[config.mk]
export PLATFORM = ihp-sg13g2
export DESIGN_NAME = uart_transmitter
export DESIGN_NICKNAME = d
export VERILOG_FILES = /design/src/rtl/uart_transmitter.sv
export SDC_FILE = /design/constraint.sdc
export NUM_CORES = 1
export LEC_CHECK = 0
export ABC_CLOCK_PERIOD_IN_PS = 2100
export BUFFER_PORTS_ARGS = -buffer_cell sg13g2_buf_2
export CAP_MARGIN = 20
export CORE_MARGIN = 25
export CORE_UTILIZATION = 45
export CTS_BUF_LIST = sg13g2_buf_8
export DETAILED_ROUTE_END_ITERATION = 12
export PLACE_DENSITY = 0.74
export SLEW_MARGIN = 20
export SYNTH_ARGS = -nofsm -noshare
export SYNTH_HDL_FRONTEND = slang
export SYNTH_SLANG_ARGS = --single-unit
[constraint.sdc]
create_clock -name clock -period 2.1 [get_ports clock]
set_input_delay 0.42 -clock clock [delete_from_list [all_inputs] [get_ports clock]]
set_output_delay 0.42 -clock clock [all_outputs]
set_load 0.01 [all_outputs]
[src/rtl/uart_transmitter.sv]
// 8N1 UART transmitter, LSB first, fed by a small valid/ready byte FIFO.
// Queued bytes go out back-to-back with no idle cycles between frames.
module uart_transmitter #(
    parameter int unsigned CLKS_PER_BIT = 9,
    parameter int unsigned FIFO_DEPTH   = 4
) (
    input  logic       clock,
    input  logic       reset,
    input  logic [7:0] tx_data,
    input  logic       tx_valid,
    output logic       tx_ready,
    output logic       tx,
    output logic       tx_busy,
    output logic       tx_done
);
    localparam int unsigned PTR_W = (FIFO_DEPTH > 1) ? $clog2(FIFO_DEPTH) : 1;
    localparam int unsigned CNT_W = $clog2(FIFO_DEPTH + 1);
    localparam int unsigned BIT_W = (CLKS_PER_BIT > 1) ? $clog2(CLKS_PER_BIT) : 1;

    localparam logic [BIT_W-1:0] BIT_LAST     = BIT_W'(CLKS_PER_BIT - 1);
    localparam logic [BIT_W-1:0] BIT_PRE_LAST = BIT_W'(CLKS_PER_BIT - 2);
    localparam logic [CNT_W-1:0] CNT_FULL     = CNT_W'(FIFO_DEPTH);

    typedef enum logic [1:0] {IDLE, START, DATA, STOP} state_t;

    state_t           state;
    logic [BIT_W-1:0] bit_cnt;
    logic [2:0]       bit_idx;
    logic [7:0]       shift_reg;

    logic [7:0]       fifo_mem [FIFO_DEPTH];
    logic [PTR_W-1:0] wr_ptr;
    logic [PTR_W-1:0] rd_ptr;
    logic [CNT_W-1:0] count;
    logic [CNT_W-1:0] count_next;
    logic             push;
    logic             pop;
    logic             bit_end;

    // Handshake, pop decision and next FIFO occupancy
    always_comb begin
        bit_end    = (bit_cnt == BIT_LAST);
        push       = tx_valid && tx_ready;
        pop        = (count != '0) && ((state == IDLE) || ((state == STOP) && bit_end));
        count_next = count;
        if (push && !pop) begin
            count_next = count + CNT_W'(1);
        end else if (pop && !push) begin
            count_next = count - CNT_W'(1);
        end
    end

    // FIFO storage; contents need no reset since occupancy is tracked by count
    always_ff @(posedge clock) begin
        if (push) begin
            fifo_mem[wr_ptr] <= tx_data;
        end
    end

    // FIFO pointers, occupancy and registered ready (not full)
    always_ff @(posedge clock) begin
        if (reset) begin
            wr_ptr   <= '0;
            rd_ptr   <= '0;
            count    <= '0;
            tx_ready <= 1'b1;
        end else begin
            if (push) begin
                wr_ptr <= wr_ptr + PTR_W'(1);
            end
            if (pop) begin
                rd_ptr <= rd_ptr + PTR_W'(1);
            end
            count    <= count_next;
            tx_ready <= (count_next != CNT_FULL);
        end
    end

    // Frame sequencer: start bit, 8 data bits LSB first, stop bit
    always_ff @(posedge clock) begin
        if (reset) begin
            state     <= IDLE;
            bit_cnt   <= '0;
            bit_idx   <= '0;
            shift_reg <= '0;
            tx        <= 1'b1;
            tx_busy   <= 1'b0;
            tx_done   <= 1'b0;
        end else begin
            tx_done <= 1'b0;
            case (state)
                IDLE: begin
                    bit_cnt <= '0;
                    bit_idx <= '0;
                    if (pop) begin
                        shift_reg <= fifo_mem[rd_ptr];
                        state     <= START;
                        tx        <= 1'b0;
                        tx_busy   <= 1'b1;
                    end else begin
                        tx      <= 1'b1;
                        tx_busy <= 1'b0;
                    end
                end
                START: begin
                    if (bit_end) begin
                        bit_cnt   <= '0;
                        bit_idx   <= '0;
                        tx        <= shift_reg[0];
                        shift_reg <= {1'b0, shift_reg[7:1]};
                        state     <= DATA;
                    end else begin
                        bit_cnt <= bit_cnt + BIT_W'(1);
                    end
                end
                DATA: begin
                    if (bit_end) begin
                        bit_cnt <= '0;
                        if (bit_idx == 3'd7) begin
                            tx    <= 1'b1;
                            state <= STOP;
                        end else begin
                            bit_idx   <= bit_idx + 3'd1;
                            tx        <= shift_reg[0];
                            shift_reg <= {1'b0, shift_reg[7:1]};
                        end
                    end else begin
                        bit_cnt <= bit_cnt + BIT_W'(1);
                    end
                end
                STOP: begin
                    // Raise done on entry to the last stop cycle so it is high during it
                    if (bit_cnt == BIT_PRE_LAST) begin
                        tx_done <= 1'b1;
                    end
                    if (bit_end) begin
                        bit_cnt <= '0;
                        bit_idx <= '0;
                        if (pop) begin
                            shift_reg <= fifo_mem[rd_ptr];
                            tx        <= 1'b0;
                            state     <= START;
                        end else begin
                            tx      <= 1'b1;
                            tx_busy <= 1'b0;
                            state   <= IDLE;
                        end
                    end else begin
                        bit_cnt <= bit_cnt + BIT_W'(1);
                    end
                end
                default: begin
                    state <= IDLE;
                end
            endcase
        end
    end

endmodule

# After elaboration in Yosys (flattened, before gate mapping)
# Memories as Yosys holds them, arrays and structs flattened. A register that Yosys moved wholly into a read port is not among the register bits.
# Cells that the tools add are included.
[totals]
ff_bits = 28
latch_bits = 0
mem_bits_rw = 32
rom_bits = 0
input_bits = 11
output_inout_bits = 4
word_cells = 89
memories = 1
[memory_table]
columns = ["name", "words", "word_bits", "rd", "rd_ports_with_merged_regs", "write_ports", "line_no", "text"]
rows = [
  ["fifo_mem", 4, 8, 1, 1, 1, "31", "logic [7:0] fifo_mem [FIFO_DEPTH];"],
]
[classes]
addsub = 6
multipliers = 0
n_div = 0
n_lt_le_gt_ge = 0
eq_ne = 15
n_shift = 0
n_mux = 36
bitwise_logic = 1
reduce_logical = 19
[ops]
columns = ["operator", "n"]
rows = [
  ["2-to-1 mux 8 bit", 5],
  ["one-hot mux 8 bit (4 select lines)", 1],
  ["2-to-1 mux 3 bit", 5],
  ["2-to-1 mux 2 bit", 7],
  ["inequality test 2 bit (second input constant)", 7],
  ["2-to-1 mux 1 bit", 12],
  ["one-hot mux 3 bit (3 select lines)", 1],
  ["AND reduction 3 bit", 3],
  ["one-hot mux 2 bit (4 select lines)", 1],
  ["one-hot mux 4 bit (2 select lines)", 1],
  ["adder 3 x 1 -> 3 bit (second input constant)", 2],
  ["logical AND 1 bit", 5],
  ["AND reduction 5 bit", 1],
  ["adder 2 x 1 -> 2 bit (second input constant)", 2],
  ["adder 4 x 1 -> 4 bit (second input constant)", 1],
  ["equality test 2 bit (second input constant)", 2],
  ["equality test 4 x 3 -> 1 bit (second input constant)", 1],
  ["equality test 4 bit (second input constant)", 1],
  ["2-to-1 mux 4 bit", 1],
  ["one-hot mux 1 bit (4 select lines)", 1],
  ["AND reduction 4 bit", 1],
  ["OR reduction 2 bit", 2],
  ["equality test 3 bit (second input constant)", 1],
  ["inequality test 3 bit (second input constant)", 1],
  ["11 further kinds", 12],
]

# Logic depth before layout (Yosys ltp)
[depth]
ltp_word = 8
depth_mapped = 8
ltp_nobuf = 5

# Least setup slack after synthesis
# No wires, ideal clock.
[synth_path]
path_kind = "input port to flip-flop"
from = "input tx_valid"
to = "memory fifo_mem[1][0]"
setup_ns = 0.122
t_arrival_ns = 1.103
required_time_ns = 1.978
path_slack_ns = 0.875
stages = 5
path_buffers = 1
cell_sequence = "and2_1 buf_1 nand2_1 nor2_2 mux2_1"
[synth_via]
elab_chain_cells = 3
[synth_lines]
columns = ["item", "line_no", "text"]
rows = [
  ["from (decl)", "10", "input logic tx_valid,"],
  ["logical AND 1 bit", "43", "push = tx_valid && tx_ready;"],
  ["2-to-1 mux 1 bit", "55", "if (push) begin"],
  ["2-to-1 mux 1 bit (implied by the code)", "56", "fifo_mem[wr_ptr] <= tx_data;"],
  ["to (decl)", "31", ""],
]
# No other way between the ends.

# Final worst setup path
[layout_path]
from = "register state[1]"
to = "register count[0]"
[layout_via]
elab_chain_cells = 7
elab_cells_between_ends = 10
cone_classes = "eq/ne (1); mux (2); reduce/logical (7)"
[layout_lines]
columns = ["item", "line_no", "text"]
rows = [
  ["from (decl)", "26", "state_t state;"],
  ["from (signal assigned)", "82", "state <= IDLE;"],
  ["from (signal assigned)", "97", "state <= START;"],
  ["from (signal assigned)", "111", "state <= DATA;"],
  ["equality test 2 bit", "44", "pop = (count != '0) && ((state == IDLE) || ((state == STOP) && bit_end));"],
  ["logical AND 1 bit", "44", ""],
  ["logical OR 1 bit *", "44", ""],
  ["logical AND 1 bit *", "44", ""],
  ["logical AND 1 bit / zero test 1 bit (equally long branches)", "48, 46", ""],
  ["2-to-1 mux 3 bit / logical AND 1 bit (equally long branches)", "48, 46", ""],
  ["2-to-1 mux 3 bit *", "46", "if (push && !pop) begin"],
  ["to (signal assigned)", "74", "count <= count_next;"],
  ["to (decl)", "34", "logic [CNT_W-1:0] count;"],
]
# Mark *: on every way between the ends. The rest lies on a longest branch, timed or not.
# A chain may end at the register's enable or synchronous reset.

==> impl_metrics.csv <==
group,metric,value,unit
outcome,status,"finished with violations",
outcome,violations,"max-fanout violations",
power_and_ir_drop,swShare,21.6,%
synthesis,synth-seq-area-share,55.0,%
grt,grt_pass1_vias,2250,
sta,fin_tns_setup,0,ps
clock_network,clock-root-buffer,"buf_8",
grt,grt_usage,4.70,%
power_and_ir_drop,switchingPower,864,uW
place,dp_cells,334,
sta,slew_headroom,81.1,%
power_and_ir_drop,p_leak,0.361,uW
clock_network,clk_latency,220,ps
place,dp_slack,632,ps
drt,avgViaCountPerCell,5.80,
synthesis,avgSynthCellArea,21.0,um^2
synthesis,yosysUniqueCellTypes,33,
sta,setup_viol,0,
grt,grt_antenna_before_repair,0,
final_layout,n_fill_cell,622,
final_layout,antenna_cells,0,
worst_setup_path,startpoint_type,"flop",
synthesis,yosys_warnings,1,
clock_network,path_clk_slew,30,ps
hold_path,whs_path_depth,2,
final_layout,drive_gt1_share,10.5,%
final_layout,final_cells,353,
clock_network,cts_buffers,17,
synthesis,synth-seq-cells,62,
drt,drc_errors,0,
drt,wirelength,8220,um
final_layout,largest_reg_flops,32,
place,dp_hpwl,6050,um
synthesis,synth_top_area_cell,"dfrbpq_1",
clock_network,cts_tree,"built",
synthesis,synth_top_flop_cell,"dfrbpq_1",
flow_run,max_cap_violations,0,
power_and_ir_drop,p_comb_share,20.5,%
power_and_ir_drop,seqPwrFrac,56.8,%
synthesis,synth_top_cell_area_share,55.0,%
clock_network,cts_resized,0,
power_and_ir_drop,pwr-share-clk,22.7,%
sta,max_freq,0.723,GHz
worst_setup_path,arrival,1480,ps
sta,final.setup_skew,3.78,ps
floorplanning,die-height,161,um
final_layout,seq_area,3040,um^2
worst_setup_path,worstPathRequired,2200,ps
worst_setup_path,cp-end-kind,"flop",
drt,drtIter0Drc,90,
sta,fanout_violations,1,
place,port_buffers,14,
power_and_ir_drop,power_density,626,nW/um^2
final_layout,nets,364,
floorplanning,num_rows,28,
synthesis,syn_inst,263,
clock_network,cts_hold_buffers,0,
sta,finalMaxSlewViolations,0,
synthesis,synth.most_common_cell,"dfrbpq_1",
sta,worstMarginPinSlew,474,ps
synthesis,synth_common_cells,"dfrbpq_1 (62), mux2_1 (34), nor2_1 (24), a21oi_1 (18), nor2b_1 (11)",
sta,hold_viol,0,
synthesis,synth_area,5520,um^2
floorplanning,io_pins,15,
sta,rsz0062_at_grt,"no",
worst_setup_path,r2r_cells,6,
worst_setup_path,critPathMaxFanout,7,
drt,drt_first_pass_iters,4,
clock_network,clock-sinks,62,
sta,fin_crit_sh,65.9,%
final_layout,multi_input_area,2270,um^2
grt,grt_first_pass_wirelength,13700,um
hold_path,hold_path.class,"flop to flop",
worst_setup_path,worst-setup-path-type,"flop to flop",
floorplanning,taps,0,
drt,post_drt_wl_per_cell,23.3,um
power_and_ir_drop,p_int,3150,uW
floorplanning,fp.coreArea,11600,um^2
drt,antenna_left,0,
floorplanning,fp.dieW,161,um
grt,grt_overflow,0,
drt,num_vias,2047,
place,gp_congestion,0.472,
sta,whs,305,ps
grt,grt_max_degree,17,
clock_network,cts.htree.levels,4,
clock_network,cts_setup_buffers,0,
floorplanning,start_util,47.5,%
worst_setup_path,reg2reg_slack,720,ps
floorplanning,dieArea,25800,um^2
final_layout,area_delta_synth_final,16.0,%
clock_network,cts_buffer_depth,2,
synthesis,yosys-top-cells-area,"dfrbpq_1 (55%), mux2_1 (11%), mux4_1 (5.5%), nor2_1 (3.2%), a21oi_1 (3.0%)",
sta,setup_slack,717,ps
power_and_ir_drop,peakVddDrop,3.97,mV
sta,fin_crit,1380,ps
-- through the flow --
stage	util [%]	total power, uW	instance area, um^2
3_5_place_dp	51.5	3110	5990
4_1_cts	55.1	4040	6400
6_report	55.1	4010	6400
5_1_grt	55.1	4230	6400
2_1_floorplan	-	2960	5960
3_3_place_gp	51.5	3080	5990
-- cell usage in the layout (no fill, tap or decap), types with 2 or more instances in the layout --
cell type  count
a21o_1         2
a21oi_1       18
a221oi_1       9
a22oi_1        4
and2_1         5
buf_1         11
buf_2         14
buf_8         17
dfrbpq_1      62
inv_1          8
mux2_1        34
mux4_1         8
nand2_1       10
nand2_2        2
nand2b_1       4
nand3_1        7
nand4_1        4
nor2_1        24
nor2b_1       11
nor3_1         6
nor3_2         2
nor4_1         4
o21ai_1        8
or2_1          3
tiehi         62
xnor2_1        6
xor2_1         3
-- per-layer routing --
metal	part of all wire (%)	GRT usage, %	routed length [um]	vias up
Metal1	-	-	-	1121
Metal2	54	11.5	4420	880
Metal3	43	7.68	3560	46
Metal4	3.0	0.0348	243	0
Metal5	0	0	0	-
-- kinds of logic after synthesis --
kind of cell	count (synthesis)	synth area share, %
mux	42	16.7
compound gates	41	7.88
other cells	1	0.131
xor+xnor	9	2.37
buf+inv	21	3.81
flops	62	55.0
simple gates	87	14.1
-- power by group through the flow --
stage          combinational [uW]  sequential, uW  clock [uW]
2_1_floorplan                 750            2210           0
3_3_place_gp                  794            2290           0
3_5_place_dp                  819            2300           0
4_1_cts                       826            2280         932
5_1_grt                       932            2320         978
6_report                      822            2280         910
-- final cells by class --
type	count	area share, %
Clock buffer	17	6.26
Clock inverter	2	0.170
Inverter	6	0.510
Multi-Input combinational cell	179	35.4
Sequential cell	62	47.4
Tie cell	62	7.03
Timing Repair Buffer	25	3.23
-- critical path, cell delays in order (launching register included) --
cell	delay [ps]
dfrbpq_1	220
buf_1	170
xnor2_1	210
and2_1	190
and2_1	180
xnor2_1	120
mux2_1	170
-- worst paths after layout --
| check | startpoint | to |
|---|---|---|
| setup / recovery | state[1] | count[0] |
| hold / removal | shift_reg[7] | shift_reg[7] |
| setup reg to reg | state[1] | count[0] |
| hold reg to reg | shift_reg[7] | shift_reg[7] |
Power figures use the tool's default switching activity.
